### config.mk
export PLATFORM = ihp-sg13g2
export DESIGN_NAME = uop_fill_flat
export DESIGN_NICKNAME = d
export VERILOG_FILES = /design/src/rtl/uop_pkg.sv /design/src/rtl/uop_fill_if.sv /design/src/rtl/uop_fill.sv /design/src/flat_wrapper.sv
export SDC_FILE = /design/constraint.sdc
export NUM_CORES = 1
export LEC_CHECK = 0
export ABC_AREA = 1
export ABC_CLOCK_PERIOD_IN_PS = 2400
export BUFFER_PORTS_ARGS = -buffer_cell sg13g2_buf_2
export CORE_ASPECT_RATIO = 1.25
export CORE_MARGIN = 18
export CORE_UTILIZATION = 56
export CTS_BUF_LIST = sg13g2_buf_2
export CTS_CLUSTER_DIAMETER = 60
export DETAILED_ROUTE_END_ITERATION = 7
export PLACE_DENSITY_LB_ADDON = 0.1
export RECOVER_POWER = 50
export SLEW_MARGIN = 30
export SYNTH_ARGS = -nofsm -noshare
export SYNTH_HDL_FRONTEND = slang
export SYNTH_SLANG_ARGS = --single-unit
### constraint.sdc
create_clock -name clk -period 2.4 [get_ports clk]
set_clock_uncertainty 0.2 [all_clocks]
set_input_delay 0.48 -clock clk [delete_from_list [all_inputs] [get_ports clk]]
set_output_delay 0.48 -clock clk [all_outputs]
set_load 0.05 [all_outputs]
### src/rtl/uop_pkg.sv
// Shared micro-op buffer parameters, entry field offsets and the entry packing helper.
// Used by the fill (write) side and by fetch for unpacking.
package uop_pkg;
    localparam int UOP_BUF_SIZE           = 128;
    localparam int UOP_ADDR_BITS          = $clog2(UOP_BUF_SIZE);
    localparam int MAX_PREDICT_DEPTH      = 3;
    localparam int MAX_PREDICT_DEPTH_BITS = $clog2(MAX_PREDICT_DEPTH);
    localparam int UOP_BUF_WIDTH          = 64 + 2 * MAX_PREDICT_DEPTH_BITS;
    localparam int UOP_TAG2_LSB           = 64;
    localparam int UOP_TAG1_LSB           = 64 + MAX_PREDICT_DEPTH_BITS;

    localparam logic [31:0] NOP_INSTR = 32'h0000_0000;

    typedef logic [MAX_PREDICT_DEPTH_BITS-1:0] uop_tag_t;
    typedef logic [UOP_ADDR_BITS-1:0]          uop_addr_t;
    typedef logic [UOP_BUF_WIDTH-1:0]          uop_entry_t;

    // i1 is the older instruction and lands in the low slot.
    function automatic uop_entry_t uop_pack(input logic [31:0] i1, input uop_tag_t t1,
                                            input logic [31:0] i2, input uop_tag_t t2);
        return {t1, t2, i2, i1};
    endfunction
endpackage

### src/rtl/uop_fill_if.sv
// Instruction stream in, buffer RAM write port out, occupancy flags back to fetch.
interface uop_fill_if;
    import uop_pkg::*;

    logic        in_valid;
    logic        in_ready;
    logic [31:0] in_instr;
    uop_tag_t    in_tag;
    logic        in_last;
    uop_addr_t   rd_addr;
    logic        wr_en;
    uop_addr_t   wr_addr;
    uop_entry_t  wr_data;
    logic        full;
    logic        buf_valid;
    logic        pending;

    modport master (
        output in_valid, in_instr, in_tag, in_last, rd_addr,
        input  in_ready, wr_en, wr_addr, wr_data, full, buf_valid, pending
    );

    modport slave (
        input  in_valid, in_instr, in_tag, in_last, rd_addr,
        output in_ready, wr_en, wr_addr, wr_data, full, buf_valid, pending
    );
endinterface

### src/rtl/uop_fill.sv
// Packs instruction pairs into uop buffer entries written at a circular head; write strobe
// registered one cycle after the completing accept. in_ready drops only when an emit would overrun.
module uop_fill
    import uop_pkg::*;
(
    input  logic     clk,
    input  logic     reset_n,
    input  logic     clear,
    uop_fill_if.slave u
);
    localparam logic [0:0] ST_EMPTY = 1'b0;
    localparam logic [0:0] ST_HALF  = 1'b1;

    logic [0:0]  r_state;
    uop_addr_t   r_head;
    logic        r_wr_en;
    uop_addr_t   r_wr_addr;
    uop_entry_t  r_wr_data;
    logic [31:0] r_instr1;
    uop_tag_t    r_tag1;

    uop_addr_t w_head_inc;
    uop_addr_t w_committed;
    logic      w_full;
    logic      w_accept;

    // One slot stays unused so head == rd_addr always means empty.
    assign w_head_inc  = r_head + uop_addr_t'(1);
    assign w_full      = (w_head_inc == u.rd_addr);
    // The entry on the write port is not readable until the RAM captures it.
    assign w_committed = r_wr_en ? r_wr_addr : r_head;

    // A first half never writes, so it is taken even when the buffer is full.
    assign u.in_ready  = !clear && ((r_state == ST_HALF) ? !w_full : (!u.in_last || !w_full));
    assign w_accept    = u.in_valid && u.in_ready;

    assign u.full      = w_full;
    assign u.buf_valid = (w_committed != u.rd_addr);
    assign u.pending   = (r_state == ST_HALF);
    assign u.wr_en     = r_wr_en;
    assign u.wr_addr   = r_wr_addr;
    assign u.wr_data   = r_wr_data;

    always_ff @(posedge clk or negedge reset_n) begin
        if (!reset_n) begin
            r_state   <= ST_EMPTY;
            r_head    <= '0;
            r_wr_en   <= 1'b0;
            r_wr_addr <= '0;
            r_wr_data <= '0;
            r_instr1  <= '0;
            r_tag1    <= '0;
        end else if (clear) begin
            r_state <= ST_EMPTY;
            r_head  <= '0;
            r_wr_en <= 1'b0;
        end else begin
            r_wr_en <= 1'b0;
            if (w_accept) begin
                if (r_state == ST_EMPTY && !u.in_last) begin
                    r_instr1 <= u.in_instr;
                    r_tag1   <= u.in_tag;
                    r_state  <= ST_HALF;
                end else begin
                    r_wr_en   <= 1'b1;
                    r_wr_addr <= r_head;
                    r_head    <= w_head_inc;
                    r_state   <= ST_EMPTY;
                    if (r_state == ST_HALF)
                        r_wr_data <= uop_pack(r_instr1, r_tag1, u.in_instr, u.in_tag);
                    else
                        r_wr_data <= uop_pack(u.in_instr, u.in_tag, NOP_INSTR, '0);
                end
            end
        end
    end
endmodule

### src/flat_wrapper.sv
// flat-port wrapper written by rule: the top's interface ports become plain ports
module uop_fill_flat import uop_pkg::*;
  (clk, reset_n, clear, u_in_valid, u_in_instr, u_in_tag, u_in_last, u_rd_addr, u_in_ready, u_wr_en, u_wr_addr, u_wr_data, u_full, u_buf_valid, u_pending);
  uop_fill_if u_i ();
  input  logic clk;
  input  logic reset_n;
  input  logic clear;
  input wire logic [$bits(u_i.in_valid)-1:0] u_in_valid;
  input wire logic [$bits(u_i.in_instr)-1:0] u_in_instr;
  input wire logic [$bits(u_i.in_tag)-1:0] u_in_tag;
  input wire logic [$bits(u_i.in_last)-1:0] u_in_last;
  input wire logic [$bits(u_i.rd_addr)-1:0] u_rd_addr;
  output wire logic [$bits(u_i.in_ready)-1:0] u_in_ready;
  output wire logic [$bits(u_i.wr_en)-1:0] u_wr_en;
  output wire logic [$bits(u_i.wr_addr)-1:0] u_wr_addr;
  output wire logic [$bits(u_i.wr_data)-1:0] u_wr_data;
  output wire logic [$bits(u_i.full)-1:0] u_full;
  output wire logic [$bits(u_i.buf_valid)-1:0] u_buf_valid;
  output wire logic [$bits(u_i.pending)-1:0] u_pending;
  assign u_i.in_valid = u_in_valid;
  assign u_i.in_instr = u_in_instr;
  assign u_i.in_tag = u_in_tag;
  assign u_i.in_last = u_in_last;
  assign u_i.rd_addr = u_rd_addr;
  assign u_in_ready = u_i.in_ready;
  assign u_wr_en = u_i.wr_en;
  assign u_wr_addr = u_i.wr_addr;
  assign u_wr_data = u_i.wr_data;
  assign u_full = u_i.full;
  assign u_buf_valid = u_i.buf_valid;
  assign u_pending = u_i.pending;
  uop_fill u_core (.clk(clk), .reset_n(reset_n), .clear(clear), .u(u_i));
endmodule
==> impl_metrics.toml, run 1 <==
[timing]
fmax_mhz = 437
tns_ns = 0
setup_viol = 0
drv_fanout = 1
slew_violations = 0
tightest_slew_ns = 0.242
final-hold-violation-count = 0
timing.hold.ws_ns = 0.0566
max_slew_margin_pct = 90.3
fin_crit_ns = 2.29
grt_setup_unrepaired = "yes"
fin_crit_sh_pct = 95.4

[power_and_ir_drop]
power.switching_mw = 1.15
seqPwrFrac_pct = 64.7
clockPowerShare_pct = 18.9
p_comb_share_pct = 16.4
p_leak_nw = 442
finalPower_mw = 4.81
vdd_drop_max_v = 0.00773
power.density_mw_per_mm2 = 398
p_int_mw = 3.66
sw_frac_of_total_pct = 23.9

[global_routing]
grt_util_all_layers_pct = 8.92
use_metal4_pct = 0
antenna_found_initial = 0
grt_first_pass_wirelength_mm = 31.1
grt_max_degree = 17
grt_pass1_vias = 4924
overflow = 0
grt-busiest-layer = "Metal2"
grtUsagemetal2_pct = 22.7
metal3_usage_pct = 13.8

[yosys]
yosysWarnings = 1
ys_seq_area_share_pct = 55.7
synthXorXnorAreaFrac_pct = 1.54
synth_cell_type_count = 23
synth-simple-area-share_pct = 18.3
synth-compound-area-share_pct = 13.1
syn_avg_cell_area_um2 = 16.7
synthesis.area_mm2 = 0.0104
synthMuxAreaShare_pct = 0.350
yosys_register_bits = 118
syn-num-nets = 667
synth_comb_area_leader = "simple AND/OR/NAND/NOR gates"
syn_inst = 621

[route]
vias_per_cell = 5.64
drc = 0
wire_per_inst_um = 23.0
drt_iter0_markers = 246
drtPass1Iterations = 4
ant_nets = 0
via_count = 4892
totalWireLength_mm = 19.9

[run_status]
outcome = "finished with violations"
violations = "max-fanout violations"

[cts]
cts_tree = "built"
cts.root.buffer_cell = "buf_2"
clk_pin_slew_ns = 0.05
insertion_delay_ns = 0.42
numCtsBuffers = 49
clockBufferDepth = 3
htree_levels = 5
numClockSinks = 118

[place]
numPortBuffers = 125
dpl.hpwl_mm = 15.0
finalWeightedCongestion = 0.537

[critical_path]
critical_path_required_ns = 1.72
cp_slowest_cell = "dfrbpq_2"
critPathArrivalTime_ns = 1.61
path_class = "register to primary output"
worstPathCellList = "buf_1 -> buf_1 -> nand2_1 -> nand2_1 -> nand2_1 -> nand2_1 -> nand2_1 -> nand2_1 -> nor2_1 -> nand2_1 -> nor2_1 -> nand2_2 -> inv_2 -> a21oi_2 -> buf_8"
reg2reg_from = "u_core.r_head[2]$_DFFE_PN0P_"
crit_path_frequent_cell = "nand2_1"
r2r-end = "u_core.u.wr_data[47]$_DFFE_PN0P_"
cp_max_fo = 4
start_kind = "register"
reg2reg_depth = 15
r2r_setup_slack_ns = 0.29
critPathMaxStageDelay_ns = 0.21
cp-end-kind = "primary output"

[cells_and_area]
layout_commonest_cell = "nand2_1"
most-common-layout-cells = "nand2_1, o21ai_1, buf_2"
drive_gt1_share_pct = 18.8
nNetsFinal = 906
antenna_cells = 0
area_growth_pct = 16.6
fill_cells = 1011
finalCoreUtilization_pct = 65.9

[worst_hold_path]
hp-class = "primary input to register"
holdCritStartpoint = "u_in_instr[24]"
min_delay_path_depth = 3
hold_path_end = "u_core.u.wr_data[56]$_DFFE_PN0P_"

[floorplanning]
die_area_mm2 = 0.0297
die_w_um = 158
initial_core_util_pct = 56.5
die_h_um = 188
pin_count = 126
tap_cells = 0
core_mm2 = 0.0184
rows = 40

[run]
max-cap-violations = 0
==> cell type report <==
cell class              count  area, um2  area share [%]
multi-input cells         414       3460            28.6
repair buffers            227       2070            17.1
flip-flops and latches    118       5790            47.8
clock buffers              49        445            3.68
clock inverters            10       54.4           0.450
inverters                  50        276            2.28
==> worst max-delay path: cells and delay by family (launching register included) <==
family	cells	cell delay [ns]
compound gates	1	0.06
buf+inv	4	0.31
flops	1	0.21
simple gates	10	0.62
==> power by group through the flow <==
| stage | sequential (mW) | combinational [mW] | clock, mW |
|---|---|---|---|
| final | 3.11 | 0.787 | 0.910 |
| after global routing | 3.13 | 0.853 | 1.03 |
| after CTS | 3.12 | 0.794 | 0.922 |
| after detailed placement | 3.15 | 0.791 | 0 |
| after global placement | 3.15 | 0.776 | 0 |
| after floorplan | 3.41 | 0.279 | 0 |
==> kinds of logic after synthesis <==
| kind of cell | Yosys count |
|---|---|
| DFF | 118 |
| xor gates and xnor gates | 11 |
| buffers and inverters | 89 |
| and+or+nand+nor | 251 |
| muxes | 2 |
| AOI/OAI and AO/OA | 150 |
==> synth_stat cells <==
library cell / number / area share (%)
nand2_1: 216 / 15
o21ai_1: 149 / 13
dfrbpq_1: 118 / 56
inv_1: 49 / 2.6
buf_1: 19 / 1.3
nand3_1: 13 / 1.1
buf_16: 12 / 5.2
xnor2_1: 9 / 1.3
buf_8: 7 / 1.6
nand2b_1: 7 / 0.61
nor2_1: 4 / 0.28
nand4_1: 3 / 0.31
mux2_1: 2 / 0.35
nand2_2: 2 / 0.21
nor2b_1: 2 / 0.17
xor2_1: 2 / 0.28
a21oi_1: 1 / 0.087
buf_4: 1 / 0.14
inv_2: 1 / 0.070
nand3b_1: 1 / 0.12
nor2_2: 1 / 0.10
nor2b_2: 1 / 0.12
nor4_1: 1 / 0.10
==> routing by layer <==
layer	part of all wire, %	wire length (um)
Metal5	0	0
Metal4	2.9	578
Metal3	42	8390
Metal2	55	11000
==> worst max path at each step <==
stage                                             from                          endpoint  slack (ns)  depth (start not counted)
after detailed placement  u_core.r_head[0]$_DFFE_PN0P_  u_core.u.wr_data[47]$_DFFE_PN0P_        0.34                         12
after CTS                 u_core.r_head[1]$_DFFE_PN0P_                        u_in_ready       0.008                         12
after global placement                    u_rd_addr[0]                        u_in_ready        0.37                         12
final                     u_core.r_head[0]$_DFFE_PN0P_                        u_in_ready        0.11                         15
after floorplan           u_core.r_head[0]$_DFFE_PN0P_                        u_in_ready        0.22                         10
after global routing      u_core.r_head[2]$_DFFE_PN0P_                        u_in_ready        -0.1                         11
==> state kept, by name (all words and copies together), names as in the netlist <==
signal,flops
u_core.u.wr_en,1
u_core.u.wr_addr,7
u_core.r_instr1,32
u_core.r_head,7
u_core.u.pending,1
u_core.u.wr_data,68
u_core.r_tag1,2
==> what timing repair did <==
item,CTS,global route
endpoints found under the hold margin,0,13
endpoints found under the setup margin,2,2
gates resized for setup,1,7
setup buffers,2,11
pin swaps,1,4
hold buffers,0,13
cloned,0,0
==> per-stage QoR <==
stage,instances,area (um2),worst slack (ns)
finish,868,12100,0.110
global route,868,12100,-0.0958
CTS,844,11800,0.00777
detailed placement,783,11300,0.344
global placement,783,11300,0.366
floorplan,621,10400,0.223
No activity file was read; power rests on OpenSTA's default activity.
==> run 2, diff against run 1 <==
==> constraint.sdc (replaced) <==
create_clock -name clk -period 2.4 [get_ports clk]
set_clock_uncertainty 0.2 [all_clocks]
set_input_delay 0.36 -clock clk [delete_from_list [all_inputs] [get_ports clk]]
set_output_delay 0.36 -clock clk [all_outputs]
set_load 0.05 [all_outputs]
==> run 2 against run 1 <==
  * The flow still finishes with violations (max-fanout violations)
  * Count of clock-buffer cells in the layout did not move
  * Largest cell class unchanged
  * Total power rose by 0.61%
  * Maximum frequency rose by 3.4%
  * Die area did not move
  * Routed wire length rose by 1.8%
==> impl_metrics.toml, run 2 (synthesis gave the netlist of run 1 again) <==
[cells_and_area]
antenna_cells = 0
largest_register_ff_count = 68
nNetsFinal = 921
multi_input_area_mm2 = 0.00346
area_growth_pct = 18.5
drive_gt1_share_pct = 16.5
finalCoreUtilization_pct = 67.0
stdcell_area_mm2 = 0.0123
regArea_mm2 = 0.00579
most-common-layout-cells = "nand2_1, o21ai_1, buf_2"
layout_commonest_cell = "nand2_1"
final_cell_count_no_fill = 883
fill_cells = 979

[cts]
insertion_delay_ns = 0.42
numClockSinks = 118
numCtsBuffers = 49
clockBufferDepth = 3
clk_pin_slew_ns = 0.05
cts_tree = "built"
cts.root.buffer_cell = "buf_2"
htree_levels = 5

[timing]
drv_fanout = 1
slew_violations = 0
tightest_slew_ns = 0.242
fin_crit_ns = 2.22
fmax_mhz = 451
setup_viol = 0
max_slew_margin_pct = 90.3
setup_slack_ns = 0.184
timing.hold.ws_ns = 0.0706
final-hold-violation-count = 0
fin_crit_sh_pct = 92.3

[critical_path]
critPathArrivalTime_ns = 1.66
start_kind = "register"
path_class = "register to primary output"
critical_path_required_ns = 1.84
reg2reg_from = "u_core.r_head[2]$_DFFE_PN0P_"
cp-end-kind = "primary output"
crit_start = "u_core.r_head[0]$_DFFE_PN0P_"
cp_max_fo = 4

[run_status]
violations = "max-fanout violations"
outcome = "finished with violations"

[global_routing]
overflow = 0
antenna_found_initial = 0
grt_first_pass_wirelength_mm = 32.0
grt_pass1_vias = 4991
grt_max_degree = 17
grt_util_all_layers_pct = 9.18

[route]
drc = 0
vias_per_cell = 5.58
totalWireLength_mm = 20.3
ant_nets = 0
metal4WireLength_um = 413
drt_iter0_markers = 252
wire_per_inst_um = 23.0
via_count = 4927
wl_metal3_mm = 8.57
wl_metal2_mm = 11.3
drtPass1Iterations = 4

[floorplanning]
rows = 40
die_w_um = 158
die_h_um = 188
die_area_mm2 = 0.0297
tap_cells = 0
pin_count = 126
initial_core_util_pct = 56.5
core_mm2 = 0.0184

[place]
placed_cell_area_mm2 = 0.0112
numPortBuffers = 125
dpl.hpwl_mm = 15.0
post-place-ws_ns = 0.327
dp_cells = 782
finalWeightedCongestion = 0.546

[worst_hold_path]
hp-class = "primary input to register"
holdCritStartpoint = "u_in_valid"

[power_and_ir_drop]
power.density_mw_per_mm2 = 394
vdd_drop_max_v = 0.00427
p_leak_nw = 439

[run]
max-cap-violations = 0
==> run 2: worst max-delay path, stage by stage (launching register included) <==
cell and delay, ns:
dfrbpq_2 0.21, buf_1 0.09, buf_4 0.09, xnor2_1 0.10, nand2_1 0.06, nand2_1 0.05
nor2b_1 0.06, nand2_1 0.05, nor2_1 0.07, nand2_1 0.07, nor2_1 0.08, nand2_2 0.09
inv_2 0.06, a21oi_2 0.07, buf_8 0.10
==> run 2: final cells by class <==
type                            count  area share [%]
Clock buffer                       49            3.62
Timing Repair Buffer              242            18.5
Clock inverter                     10           0.443
Inverter                           50            2.24
Sequential cell                   118            47.1
Multi-Input combinational cell    414            28.1
==> run 2: timing repair <==
item,in CTS,in global routing
endpoints found under the setup margin,0,2
resized for setup,0,7
hold buffers,36,0
endpoints found under the hold margin,70,0
setup buffers,0,6
==> run 2: worst paths after layout <==
check	endpoint	depth (start not counted)	slack (ns)
max	u_in_ready	14	0.18
min	u_core.u.wr_addr[0]$_DFFE_PN0P_	4	0.07
max reg2reg	u_core.u.wr_data[39]$_DFFE_PN0P_	12	0.37
min reg2reg	u_core.u.wr_data[25]$_DFFE_PN0P_	2	0.09
max in group asynchronous	u_core.r_instr1[24]$_DFFE_PN0P_	5	0.72
min in group asynchronous	u_core.u.wr_data[29]$_DFFE_PN0P_	2	0.43
==> run 2: per-stage QoR <==
stage / TNS, ns / total power, mW
after floorplan: 0 / 3.68
after global placement: 0 / 3.91
after detailed placement: 0 / 3.93
after CTS: 0 / 4.87
after global routing: -0.00673 / 5.03
final: 0 / 4.84
==> run 2: report_power, final <==
| group | internal, mW | switching [mW] |
|---|---|---|
| clock | 0.412 | 0.517 |
| combinational | 0.243 | 0.558 |
| sequential | 3.01 | 0.0972 |
| total | 3.67 | 1.17 |
==> run 2: per-layer routing <==
metal,global-route usage (%),part of all wire [%]
Metal2,23.6,56
Metal3,13.9,42
Metal4,0.0737,2.0
Metal5,0,0.059
==> run 3, diff against run 2 <==
--- a/config.mk
+++ b/config.mk
@@ -5,7 +5,6 @@
 export SDC_FILE = /design/constraint.sdc
 export NUM_CORES = 1
 export LEC_CHECK = 0
-export ABC_AREA = 1
 export ABC_CLOCK_PERIOD_IN_PS = 2400
 export BUFFER_PORTS_ARGS = -buffer_cell sg13g2_buf_2
 export CORE_ASPECT_RATIO = 1.25
==> run 3 against run 2 <==
  * The run still ends with max-fanout violations unresolved
  * Sequential power grew 4%
  * Routed wire length shrank 2.8%
  * Non-clock buffer count shrank 19
  * Final cell count shrank 21%
  * Maximum frequency grew 0.51%
  * Largest power group unchanged
==> impl_metrics.toml, run 3 <==
[critical_path]
crit_family = "buffers and inverters"
worstPathCellList = "buf_2 -> nand2_1 -> or3_1 -> a21o_1 -> or3_1 -> inv_2 -> buf_2 -> buf_4"
cp_slowest_cell = "or3_1"
critPathMaxStageDelay_ns = 0.22
cp_max_fo = 8
reg2reg_from = "u_core.r_head[3]$_DFFE_PN0P_"
path_class = "register to primary output"
cp_num_buf_inv = 4
crit_start = "u_core.r_head[1]$_DFFE_PN0P_"
critical_path_required_ns = 1.84
cp-end-kind = "primary output"
start_kind = "register"
critPathArrivalTime_ns = 1.64

[cts]
numCtsBuffers = 49
cts_tree = "built"
insertion_delay_ns = 0.43
cts.root.buffer_cell = "buf_2"
numClockSinks = 118
clockBufferDepth = 3
clk_pin_slew_ns = 0.05
htree_levels = 5

[cells_and_area]
largest_register_ff_count = 68
layout_commonest_cell = "buf_2"
area_growth_pct = 20.2
nNetsFinal = 736
most-common-layout-cells = "buf_2, dfrbpq_1, mux2_1"
drive_gt1_share_pct = 21.6
antenna_cells = 0

[power_and_ir_drop]
p_int_mw = 3.89
power.density_mw_per_mm2 = 422
power.switching_mw = 1.25
finalPower_mw = 5.14
clockPowerShare_pct = 18.0
p_leak_nw = 420
vdd_drop_max_v = 0.00522
seqPwrFrac_pct = 62.7
sw_frac_of_total_pct = 24.4
p_comb_share_pct = 19.3

[global_routing]
antenna_found_initial = 0
grt_first_pass_wirelength_mm = 30.6
grt_max_degree = 17
overflow = 0
grt_util_all_layers_pct = 9.36
grt_pass1_vias = 4522

[yosys]
yosysMostFrequentCell = "dfrbpq_1"
syn_avg_cell_area_um2 = 22.5
synth.largest_area_cell = "dfrbpq_1"
syn-num-nets = 497
yosys_register_bits = 118
syn_inst = 451
synthFlopType = "dfrbpq_1"
synth_cell_type_count = 30
ys_seq_area_share_pct = 57.0
synthTopCellsByCount = "dfrbpq_1, mux2_1, o21ai_1"
yosysWarnings = 1
ys_top_cells_by_area = "dfrbpq_1, mux2_1, o21ai_1"
synthesis.area_mm2 = 0.0101
synth_top_area_share_pct = 57.0

[timing]
max_slew_margin_pct = 82.6
final-hold-violation-count = 0
fin_crit_sh_pct = 91.8
fmax_mhz = 454
setup_viol = 0
drv_fanout = 1
slew_violations = 0
fin_crit_ns = 2.20
grt_setup_unrepaired = "no"
tightest_slew_ns = 0.437
tns_ns = 0

[place]
finalWeightedCongestion = 0.541
dpl.hpwl_mm = 14.6
numPortBuffers = 125

[route]
totalWireLength_mm = 19.7
ant_nets = 0
drc = 0
drt_iter0_markers = 143
drtPass1Iterations = 4
vias_per_cell = 5.91
via_count = 4123
wire_per_inst_um = 28.3

[floorplanning]
initial_core_util_pct = 57.3
pin_count = 126
die_area_mm2 = 0.0292
die_w_um = 156
core_mm2 = 0.0177
die_h_um = 186
rows = 39
tap_cells = 0

[run]
max-cap-violations = 0

[run_status]
outcome = "finished with violations"
violations = "max-fanout violations"

[worst_hold_path]
hp-class = "primary input to register"
holdCritStartpoint = "clear"
[run 3: cell count changes in the layout (fill, tap and decap cells not counted), moves of 10 or more]
cell and change:
o21ai_1 -109, nand2_1 -211, buf_1 -21, mux2_1 +111, inv_1 -10, nand3_1 +23
[run 3: worst register-to-register path, delay by kind of cell (launching register included)]
kind                   cells  stage delay (ns)
flip-flops                 1             0.25
AO/OA/AOI/OAI              3             0.28
buffers and inverters      4             0.60
AND/OR/NAND/NOR            3             0.59
[run 3: final timing paths]
path	endpoint	slack, ns	cells past startpoint
max	u_full	0.20	8
min	u_core.r_head[4]$_DFFE_PN0P_	0.05	3
max reg2reg	u_core.u.wr_data[53]$_DFFE_PN0P_	0.38	10
min reg2reg	u_core.u.wr_data[47]$_DFFE_PN0P_	0.10	2
max in group asynchronous	u_core.u.wr_data[67]$_DFFE_PN0P_	1.23	4
min in group asynchronous	u_core.r_instr1[29]$_DFFE_PN0P_	0.26	2
[run 3: layout make-up]
class                      count  area [um2]
clock buffer                  49         445
multi-input combinational    258        3540
sequential                   118        5780
timing repair buffer         223        2140
inverter                      40         221
fill                         837        5500
clock inverter                10        54.4
[run 3: what timing repair did]
item	CTS	global route
setup endpoints to repair	1	1
hold buffers	36	0
resized for setup	0	5
hold endpoints to repair	70	0
pin swaps	1	1
setup buffers	1	1
[run 3: cell families (layout without fill, tap and decap cells)]
family / Yosys count / in the layout / synth area share [%]
muxes: 119 / 119 / 21.4
DFF: 118 / 118 / 57.0
and+or+nand+nor: 78 / 78 / 7.16
buffers and inverters: 75 / 322 / 8.09
AOI/OAI and AO/OA: 48 / 48 / 4.49
xor gates and xnor gates: 13 / 13 / 1.86
[run 3: power by group through the flow]
stage	Clock, mW	Combinational, mW	Sequential (mW)
after floorplan	0	0.329	3.60
after global placement	0	0.975	3.26
after detailed placement	0	0.989	3.26
after CTS	0.929	1.03	3.23
after global routing	1.04	1.05	3.25
final	0.927	0.993	3.22
[run 3: metrics by stage]
stage          util, %  instance area (um2)  hold slack, ns  std cells  setup slack (ns)
6_report          68.9                12200          0.0547        698             0.196
3_5_place_dp      63.0                11100          0.0887        601             0.289
4_1_cts           69.2                12200          0.0423        697            0.0285
3_3_place_gp      63.0                11100          0.0857        601             0.307
5_1_grt           68.9                12200          0.0228        698            0.0321
2_1_floorplan        -                10100          0.0992        451             0.387
[run 3: layer usage]
layer   vias to the layer above  wire, um  GRT usage, %
Metal4                        8       267             0
Metal3                       73      8650          14.4
Metal2                     1924     10800          24.1
Metal1                     2118         -             -
Metal5                        -        18             0
